**src/rtl/sample_pkg.sv**
```systemverilog
// Shared definitions for the sample feeder/collector pair.
package sample_pkg;

   typedef enum logic [1:0] {
      ST_IDLE    = 2'b00,
      ST_COLLECT = 2'b01,
      ST_FULL    = 2'b10
   } collector_state_t;

   function automatic int unsigned sample_width(input int unsigned sample_size,
                                                input int unsigned data_size);
      return sample_size * data_size;
   endfunction

endpackage

```
**src/rtl/sample_collector_FSM.sv**
```systemverilog
// Control FSM for sample_collector: handshake accept, count clear and done flag.
module sample_collector_FSM
   import sample_pkg::*;
(
   input  logic clk,
   input  logic rst,
   input  logic enable,
   input  logic isValid,
   input  logic lastAccept,
   input  logic consume,
   output logic received,
   output logic wrEn,
   output logic clearCount,
   output logic done
);

   collector_state_t r_state;
   logic             r_done;
   logic             w_received;
   logic             w_clearCount;

   always_comb begin
      w_received   = 1'b0;
      w_clearCount = 1'b0;
      case (r_state)
         ST_IDLE:    w_clearCount = enable;
         ST_COLLECT: w_received   = isValid & enable;
         ST_FULL:    w_clearCount = consume & enable;
         default:    ;
      endcase
      // Reset must silence the handshake even before the state register clears.
      if (!rst) begin
         w_received   = 1'b0;
         w_clearCount = 1'b0;
      end
   end

   always_ff @(posedge clk) begin
      if (!rst) begin
         r_state <= ST_IDLE;
         r_done  <= 1'b0;
      end else begin
         case (r_state)
            ST_IDLE: begin
               if (enable) r_state <= ST_COLLECT;
            end
            ST_COLLECT: begin
               if (!enable) begin
                  r_state <= ST_IDLE;
               end else if (w_received && lastAccept) begin
                  r_state <= ST_FULL;
                  r_done  <= 1'b1;
               end
            end
            ST_FULL: begin
               if (consume) begin
                  r_state <= enable ? ST_COLLECT : ST_IDLE;
                  r_done  <= 1'b0;
               end
            end
            default: begin
               r_state <= ST_IDLE;
               r_done  <= 1'b0;
            end
         endcase
      end
   end

   assign received   = w_received;
   assign wrEn       = w_received;
   assign clearCount = w_clearCount;
   assign done       = r_done;

endmodule

```
**src/rtl/sample_collector.sv**
```systemverilog
// Collects NUM_SAMPLES handshaked words into a flat buffer, sample 0 in the LSBs.
module sample_collector
   import sample_pkg::*;
#(
   parameter  int NUM_SAMPLES = 1,
   parameter  int SAMPLE_SIZE = 4,
   parameter  int DATA_SIZE   = 4,
   localparam int W           = int'(sample_width(SAMPLE_SIZE, DATA_SIZE)),
   localparam int CW          = $clog2(NUM_SAMPLES) + 1
) (
   input  logic                     clk,
   input  logic                     rst,
   input  logic                     enable,
   input  logic [W-1:0]             inSample,
   input  logic                     isValid,
   output logic                     received,
   output logic [NUM_SAMPLES*W-1:0] samples,
   output logic [CW-1:0]            count,
   output logic                     done,
   input  logic                     consume
);

   localparam logic [CW-1:0] LAST = CW'(NUM_SAMPLES - 1);

   logic [CW-1:0]            r_count;
   logic [NUM_SAMPLES*W-1:0] r_samples;
   logic                     w_lastAccept;
   logic                     w_wrEn;
   logic                     w_clearCount;

   assign w_lastAccept = (r_count == LAST);

   sample_collector_FSM u_fsm (
      .clk        (clk),
      .rst        (rst),
      .enable     (enable),
      .isValid    (isValid),
      .lastAccept (w_lastAccept),
      .consume    (consume),
      .received   (received),
      .wrEn       (w_wrEn),
      .clearCount (w_clearCount),
      .done       (done)
   );

   // Slots are not cleared on a new set; each is overwritten on its own accept.
   always_ff @(posedge clk) begin
      if (!rst) begin
         r_count   <= '0;
         r_samples <= '0;
      end else if (w_clearCount) begin
         r_count <= '0;
      end else if (w_wrEn) begin
         r_count <= r_count + CW'(1);
         for (int unsigned i = 0; i < NUM_SAMPLES; i++) begin
            if (r_count == CW'(i)) r_samples[i*W +: W] <= inSample;
         end
      end
   end

   assign samples = r_samples;
   assign count   = r_count;

endmodule

```
**config.mk**
```make
export PLATFORM = ihp-sg13g2
export DESIGN_NAME = sample_collector
export DESIGN_NICKNAME = d
export VERILOG_FILES = /design/src/rtl/sample_pkg.sv /design/src/rtl/sample_collector_FSM.sv /design/src/rtl/sample_collector.sv
export SDC_FILE = /design/constraint.sdc
export NUM_CORES = 1
export LEC_CHECK = 0
export BUFFER_PORTS_ARGS = -buffer_cell sg13g2_buf_2
export CORE_AREA = 20 20 83 86
export CTS_CLUSTER_SIZE = 6
export DETAILED_ROUTE_END_ITERATION = 6
export DIE_AREA = 0 0 103 106
export HOLD_SLACK_MARGIN = 0.08
export MAX_ROUTING_LAYER = Metal4
export PLACE_DENSITY_LB_ADDON = 0.2
export SYNTH_ARGS = -nofsm -noshare
export SYNTH_HDL_FRONTEND = slang
export SYNTH_SLANG_ARGS = --single-unit
export TNS_END_PERCENT = 30
```
**constraint.sdc**
```tcl
create_clock -name clk -period 2.65 [get_ports clk]
set_clock_uncertainty 0.15 [all_clocks]
set_input_delay 0 -clock clk [delete_from_list [all_inputs] [get_ports clk]]
set_output_delay 0 -clock clk [all_outputs]
set_load 0.03 [all_outputs]
```
**ihp-sg13g2_excerpts/config.mk**
```make
# Some lines of ihp-sg13g2/config.mk
# A value set with ?= is a default, which the design's own settings replace.
export DONT_USE_CELLS += \
sg13g2_lgcp_1 \
sg13g2_sighold \
sg13g2_slgcp_1 \
sg13g2_dfrbp_2
export IO_PLACER_V ?= Metal2
export IO_PLACER_H ?= Metal3
export MIN_ROUTING_LAYER    ?= Metal2
export MAX_ROUTING_LAYER    ?= Metal5
```
**ihp-sg13g2_excerpts/tech.lef**
```lef
# Some lines of ihp-sg13g2/lef/sg13g2_tech.lef
LAYER Metal2
  TYPE ROUTING ;
  DIRECTION VERTICAL ;
  PITCH 0.48 ;
  WIDTH 0.20 ;
END Metal2
LAYER Metal3
  TYPE ROUTING ;
  DIRECTION HORIZONTAL ;
  PITCH 0.42 ;
  WIDTH 0.20 ;
END Metal3
LAYER Metal4
  TYPE ROUTING ;
  DIRECTION VERTICAL ;
  PITCH 0.48 ;
  WIDTH 0.20 ;
END Metal4
LAYER Metal5
  TYPE ROUTING ;
  DIRECTION HORIZONTAL ;
  PITCH 0.42 ;
  WIDTH 0.20 ;
END Metal5
# Some lines of ihp-sg13g2/lef/sg13g2_stdcell.lef
SITE CoreSite
  CLASS CORE ;
  SIZE 0.48 BY 3.78 ;
END CoreSite
```
**ihp-sg13g2_excerpts/setRC.tcl**
```tcl
# Some lines of ihp-sg13g2/setRC.tcl
# Resistance in kohm and capacitance in pF, per um of wire. Final timing uses extracted values instead.
set_layer_rc -layer Metal2 -resistance 2.53519E-03 -capacitance 1.69121E-04
set_layer_rc -layer Metal3 -resistance 1.54329E-03 -capacitance 1.82832E-04
set_layer_rc -layer Metal4 -resistance 6.31424E-04 -capacitance 1.66454E-04
set_layer_rc -layer Metal5 -resistance 6.84051E-04 -capacitance 8.57431E-05
set_wire_rc -signal -resistance 2.07259E-03 -capacitance 1.73072E-04
set_wire_rc -clock -resistance 2.48603E-03 -capacitance 1.44812E-04
```
**ihp-sg13g2_excerpts/cells.lib**
```liberty
/* Excerpt of the cell library that the flow read, with its values unchanged. Cells: for some kinds
   of gate, the type with the most instances after synthesis. Some cells of the worst setup path
   after synthesis are included. Delay tables are given for some arcs of that path, cut to the rows
   and columns near its slews and loads. Of an arc's conditions, only those that set its delay on
   the path are kept. Further tables are examples, with their first few index points only. Other
   cells, attributes and tables are omitted. */
/* ihp-sg13g2/lib/sg13g2_stdcell_typ_1p20V_25C.lib */
library (sg13g2_stdcell_typ_1p20V_25C) {
  delay_model : table_lookup;
  capacitive_load_unit (1,pf);
  leakage_power_unit : "1pW";
  time_unit : "1ns";
  voltage_unit : "1V";
  nom_temperature : 25;
  nom_voltage : 1.2;
  operating_conditions (sg13g2_stdcell_typ_1p20V_25C) {
    process : 1;
    temperature : 25;
    voltage : 1.2;
  }
  power_lut_template (POWER_7x7ds1) {
    variable_1 : input_transition_time;
    variable_2 : total_output_net_capacitance;
  }
  lu_table_template (TIMING_DELAY_7x7ds1) {
    variable_1 : input_net_transition;
    variable_2 : total_output_net_capacitance;
  }
  power_lut_template (passive_POWER_7x1ds1) {
    variable_1 : input_transition_time;
  }
  cell (sg13g2_and2_1) {
    area : 9.072;
    cell_leakage_power : 137.61;
    pin (X) {
      direction : "output";
      function : "(A*B)";
    }
    pin (A) {
      direction : "input";
      capacitance : 0.00254256;
      rise_capacitance : 0.00254437;
      fall_capacitance : 0.00254074;
    }
    pin (B) {
      direction : "input";
      capacitance : 0.00253612;
      rise_capacitance : 0.0025895;
      fall_capacitance : 0.00248274;
    }
  }
  cell (sg13g2_buf_4) {
    area : 14.5152;
    pin (X) {
      direction : "output";
      function : "A";
      timing () {
        related_pin : "A";
        timing_sense : positive_unate;
        timing_type : combinational;
        cell_fall (TIMING_DELAY_7x7ds1) {
          index_1 ("0.0966, 0.174");
          index_2 ("0.001, 0.0936");
          values ( \
            "0.0998451, 0.165055", \
            "0.124525, 0.191821" \
          );
        }
      }
    }
    pin (A) {
      direction : "input";
      capacitance : 0.00370215;
      rise_capacitance : 0.0038592;
      fall_capacitance : 0.00354511;
    }
  }
  cell (sg13g2_dfrbpq_1) {
    area : 48.9888;
    cell_leakage_power : 510.516;
    pin (Q) {
      direction : "output";
      function : "IQ";
      timing () {
        related_pin : "CLK";
        timing_sense : non_unate;
        timing_type : rising_edge;
        cell_fall (TIMING_DELAY_7x7ds1) {
          index_1 ("0.0186, 0.0966");
          index_2 ("0.0234, 0.039, 0.0648");
          values ( \
            "0.209118, 0.243731, 0.300859", \
            "0.246853, 0.281603, 0.338701" \
          );
        }
      }
    }
    pin (CLK) {
      direction : "input";
      capacitance : 0.00276968;
      rise_capacitance : 0.00296935;
      fall_capacitance : 0.00253673;
      internal_power () {
        rise_power (passive_POWER_7x1ds1) {
          index_1 ("0.0186, 0.0966");
          values ( \
            "0.0110468, 0.0106605" \
          );
        }
      }
    }
    pin (D) {
      direction : "input";
      capacitance : 0.00141962;
      rise_capacitance : 0.00140953;
      fall_capacitance : 0.00142972;
    }
    pin (RESET_B) {
      direction : "input";
      capacitance : 0.00508666;
      rise_capacitance : 0.00509659;
      fall_capacitance : 0.00507838;
    }
    ff (IQ,IQN) {
      clear : "RESET_B'";
      clocked_on : "CLK";
      next_state : "D";
    }
  }
  cell (sg13g2_mux2_1) {
    area : 18.144;
    cell_leakage_power : 246.339;
    pin (X) {
      direction : "output";
      function : "(!S*A0)+(S*A1)";
      timing () {
        related_pin : "S";
        timing_sense : negative_unate;
        timing_type : combinational;
        when : "(A0 * !A1)";
        cell_rise (TIMING_DELAY_7x7ds1) {
          index_1 ("0.0186, 0.0966, 0.174");
          index_2 ("0.001, 0.0234");
          values ( \
            "0.115562, 0.184804", \
            "0.148863, 0.218209", \
            "0.169573, 0.238893" \
          );
        }
      }
      internal_power () {
        related_pin : "S";
        rise_power (POWER_7x7ds1) {
          index_1 ("0.0186, 0.0966");
          index_2 ("0.001, 0.0234");
          values ( \
            "0.00907677, 0.00945737", \
            "0.00898543, 0.00934673" \
          );
        }
      }
    }
    pin (A0) {
      direction : "input";
      capacitance : 0.00278055;
      rise_capacitance : 0.00282301;
      fall_capacitance : 0.00273808;
    }
    pin (A1) {
      direction : "input";
      capacitance : 0.00288461;
      rise_capacitance : 0.0029269;
      fall_capacitance : 0.00284232;
    }
    pin (S) {
      direction : "input";
      capacitance : 0.00505031;
      rise_capacitance : 0.00509659;
      fall_capacitance : 0.00500403;
    }
  }
  cell (sg13g2_nand4_1) {
    area : 10.8864;
    pin (Y) {
      direction : "output";
      function : "!(A*B*C*D)";
      timing () {
        related_pin : "B";
        timing_sense : negative_unate;
        timing_type : combinational;
        cell_fall (TIMING_DELAY_7x7ds1) {
          index_1 ("0.0186, 0.0966, 0.174");
          index_2 ("0.001, 0.0234");
          values ( \
            "0.0712232, 0.249198", \
            "0.0971045, 0.281225", \
            "0.115536, 0.311595" \
          );
        }
      }
    }
    pin (A) {
      direction : "input";
      capacitance : 0.00287103;
      rise_capacitance : 0.00290247;
      fall_capacitance : 0.00283958;
    }
    pin (B) {
      direction : "input";
      capacitance : 0.00301034;
      rise_capacitance : 0.00310698;
      fall_capacitance : 0.00291369;
    }
    pin (C) {
      direction : "input";
      capacitance : 0.00302907;
      rise_capacitance : 0.00313842;
      fall_capacitance : 0.00291972;
    }
    pin (D) {
      direction : "input";
      capacitance : 0.00299934;
      rise_capacitance : 0.00312127;
      fall_capacitance : 0.00287742;
    }
  }
  cell (sg13g2_o21ai_1) {
    area : 9.072;
    cell_leakage_power : 126.64;
    pin (Y) {
      direction : "output";
      function : "!((A1+A2)*B1)";
    }
    pin (A1) {
      direction : "input";
      capacitance : 0.00337155;
      rise_capacitance : 0.00346418;
      fall_capacitance : 0.00327892;
    }
    pin (A2) {
      direction : "input";
      capacitance : 0.0033406;
      rise_capacitance : 0.00352754;
      fall_capacitance : 0.00315366;
    }
    pin (B1) {
      direction : "input";
      capacitance : 0.00320963;
      rise_capacitance : 0.00329962;
      fall_capacitance : 0.00311964;
    }
  }
}
```
Cells and area after synthesis, for the excerpt's cell types
Cells by type: dfrbpq_1 (count 20, area 979.8 um2); and2_1 (count 18, area 163.3 um2); mux2_1 (count 16, area 290.3 um2); o21ai_1 (count 3, area 27.2 um2); buf_4 (count 2, area 29.0 um2); nand4_1 (count 1, area 10.9 um2); other types (13) (count 17, area 148.8 um2); total (count 77, area 1649.3 um2).

Worst setup path after synthesis, arc by arc
Ideal clock, no wire load.

Path type: flip-flop to flip-flop. Launch clock arrival: 0.0000 ns.

Arcs: dfrbpq_1 (pins CLK -> Q, transitions rise -> fall, input slew 0.0000 ns, output load 0.0354 pF, arc delay 0.2266 ns); inv_1 (pins A -> Y, transitions fall -> rise, input slew 0.1142 ns, output load 0.0031 pF, arc delay 0.0508 ns); nand4_1 (pins B -> Y, transitions rise -> fall, input slew 0.0397 ns, output load 0.0071 pF, arc delay 0.1270 ns); buf_4 (pins A -> X, transitions fall -> fall, input slew 0.1207 ns, output load 0.0500 pF, arc delay 0.1424 ns); mux2_1 (pins S -> X, transitions fall -> rise, input slew 0.0546 ns, output load 0.0014 pF, arc delay 0.1322 ns).

Arrival: 0.6791 ns. Data required time: 2.3822 ns. Path slack: 1.7032 ns.

==> flow_summary.ini <==
[power]
seqPwrFrac_pct = 71.8
finalPower_uw = 589
power_frac_clock_pct = 16.8
power.density_mw_per_mm2 = 231
power_switching_uw = 92.4
peakVddDrop_v = 0.00123
leakage_nw = 97.5
p_int_uw = 496
comb_power_share_pct = 11.4
netSwitchingFraction_pct = 15.7

[grt]
busiest_layer = Metal2
use_metal2_pct = 12.7
grt_pass1_vias = 853
grtUsageTotal_pct = 6.69
grt_util_metal4_pct = 0
grt_pass1_wl_um = 5450
overflow = 0
grt_start_max_net_pins = 9
antenna_found_initial = 0
gr-usage-metal3_pct = 7.14

[hold_path]
min_path_type = in -> reg

[sta]
fmax_mhz = 687
slew_headroom_pct = 88.8
setup_ws_ns = 1.19
worst_slew_pin_slew_ns = 0.282
drv_fanout = 0
min_period_over_period_pct = 54.9
hold_violations = 0
final.setup.tns_ns = 0
fin_crit_ns = 1.46
holdWs_ns = 0.209
rsz0062_at_grt = no
report.final.slew_viol_count = 0
finalSetupViolations = 0

[drt]
drt_wl_total_um = 3490
drtIter0Drc = 19
metal3_length_um = 1480
wl_per_cell_um = 21.3
vias = 741
ant_nets = 0
first_pass_iters = 2
wl_metal2_um = 2010
drc = 0
viasPerCell = 4.52
wl_metal4_um = 3

[worst_setup_path]
worstPathArrival_ns = 1.37
path_common_cell = dlygate4sd3_1
crit_type = in -> reg
slowest_stage = dlygate4sd3_1
cp-start-kind = input pin
setup.worst_path.end_class = flop
worstPathRequired_ns = 2.57
cpPeakStageDelay_ns = 0.49
path_cells = dlygate4sd3_1, buf_2, nor2b_2, nand4_1, dlygate4sd3_1, a21oi_1
path_max_fanout = 6

[floorplanning]
coreArea_sq_mm = 0.00377
start_util_pct = 43.7
nWellTaps = 0
dieHeight_um = 106
num_rows = 16
io_pins = 40
die_area_sq_mm = 0.0109
die_x_um = 103

[placement]
dp_slack_ns = 1.40
gp_congestion = 0.691
place_area_sq_mm = 0.00213
place_hpwl_um = 2690
port_buffers = 39

[synthesis]
ys_top_cells_by_area = dfrbpq_1 (59%), mux2_1 (18%), and2_1 (9.9%)
yosysMostFrequentCell = dfrbpq_1
avgSynthCellArea_sq_um = 21.4
seq_area_frac_synth_pct = 59.4
synth_common_cells = dfrbpq_1 (20), and2_1 (18), mux2_1 (16), o21ai_1 (3)
synth_flop_cell = dfrbpq_1
synth_top_cell_by_area = dfrbpq_1
syn_area_sq_mm = 0.00165
ys_types = 19
synth_seq_cells = 20
syn_inst = 77
yosys.area.top_type_share_pct = 59.4
yosysWarnings = 1

[flow_run]
cap_violations = 0

[cts]
cts_buffers = 5
clock-sinks = 20
cts_setup_buffers = 0
clk_root_buffer_cell = buf_2
cts_tree = done
post_cts_resized = 0
clk_latency_ns = 0.19
clkTransAtPathRegs_ns = 0.06
clockBufferDepth = 2
hold_buffers = 23
h-tree-depth = 2

[cells_and_area]
syn_to_final_growth_pct = 54.8
ff_latch_area_sq_um = 980
diodes = 0
drive_above_1_share_pct = 27.4
design_area_sq_mm = 0.00255
fillCellCount = 176
multi_input_area_sq_um = 606
num-nets-final = 187

[outcome]
outcome = finished clean
worst paths after layout:
check / startpoint / endpoint / slack (ns) / depth (start not counted)
max: isValid / u_fsm.r_state[1]$_SDFFE_PN0P_ / 1.19 / 6
min: inSample[8] / samples[8]$_SDFFE_PN0P_ / 0.21 / 3
max reg2reg: u_fsm.r_state[1]$_SDFFE_PN0P_ / u_fsm.r_state[1]$_SDFFE_PN0P_ / 1.24 / 4
min reg2reg: samples[9]$_SDFFE_PN0P_ / samples[9]$_SDFFE_PN0P_ / 0.23 / 2
power groups by stage:
| stage | clock network [mW] | registers, mW | logic [mW] |
|---|---|---|---|
| floorplan | 0 | 0.437 | 0.0194 |
| global placement | 0 | 0.429 | 0.0468 |
| detailed placement | 0 | 0.430 | 0.0476 |
| CTS | 0.102 | 0.423 | 0.0670 |
| global route | 0.115 | 0.422 | 0.0722 |
| finish | 0.0986 | 0.423 | 0.0672 |
cell usage in the layout (no fill, tap or decap):
| cell | n |
|---|---|
| buf_2 | 44 |
| dlygate4sd3_1 | 23 |
| dfrbpq_1 | 20 |
| tiehi | 20 |
| and2_1 | 18 |
| mux2_1 | 16 |
| buf_1 | 5 |
| o21ai_1 | 3 |
| inv_1 | 2 |
| nand2b_1 | 2 |
| a21oi_1 | 2 |
| nand2_1 | 2 |
| nor2b_2 | 1 |
| and3_1 | 1 |
| nand4_1 | 1 |
| nor2b_1 | 1 |
| nor2_1 | 1 |
| nor3_1 | 1 |
| a21o_1 | 1 |
critical path, delay by kind of cell:
family,cells,cell delay [ns]
simple gates,2,0.38
buf+inv,3,0.91
compound gates,1,0.08
per-layer routing:
| metal | up-vias | share of wire [%] |
|---|---|---|
| Metal1 | 424 | - |
| Metal2 | 315 | 58 |
| Metal3 | 2 | 42 |
| Metal4 | 0 | 0.086 |
| Metal5 | - | 0 |
through the flow:
step / utilization, % / instances
after global placement: 56.5 / 136
after floorplan: - / 96
after CTS: 67.6 / 164
final: 67.6 / 164
after detailed placement: 56.5 / 136
after global routing: 67.6 / 164
final cells by class:
class,instances,area share [%]
multi-input cells,50,23.7
tie cells,20,5.69
repair buffers,67,30.0
clock buffers,5,1.78
flip-flops and latches,20,38.4
inverters,2,0.426
flip-flops by register name (all words and copies together), names as in the netlist:
register       cells
u_fsm.done         1
u_fsm.r_state      2
count              1
samples           16
cells by family (layout without fill, tap and decap cells):
family,count (synthesis),in the layout,synth area share (%)
muxes,16,16,17.6
AOI/OAI and AO/OA,6,6,3.52
DFF,20,20,59.4
buffers and inverters,6,74,3.41
and+or+nand+nor,28,28,15.6
other,1,20,0.440
No activity file was read; power rests on OpenSTA's default activity.
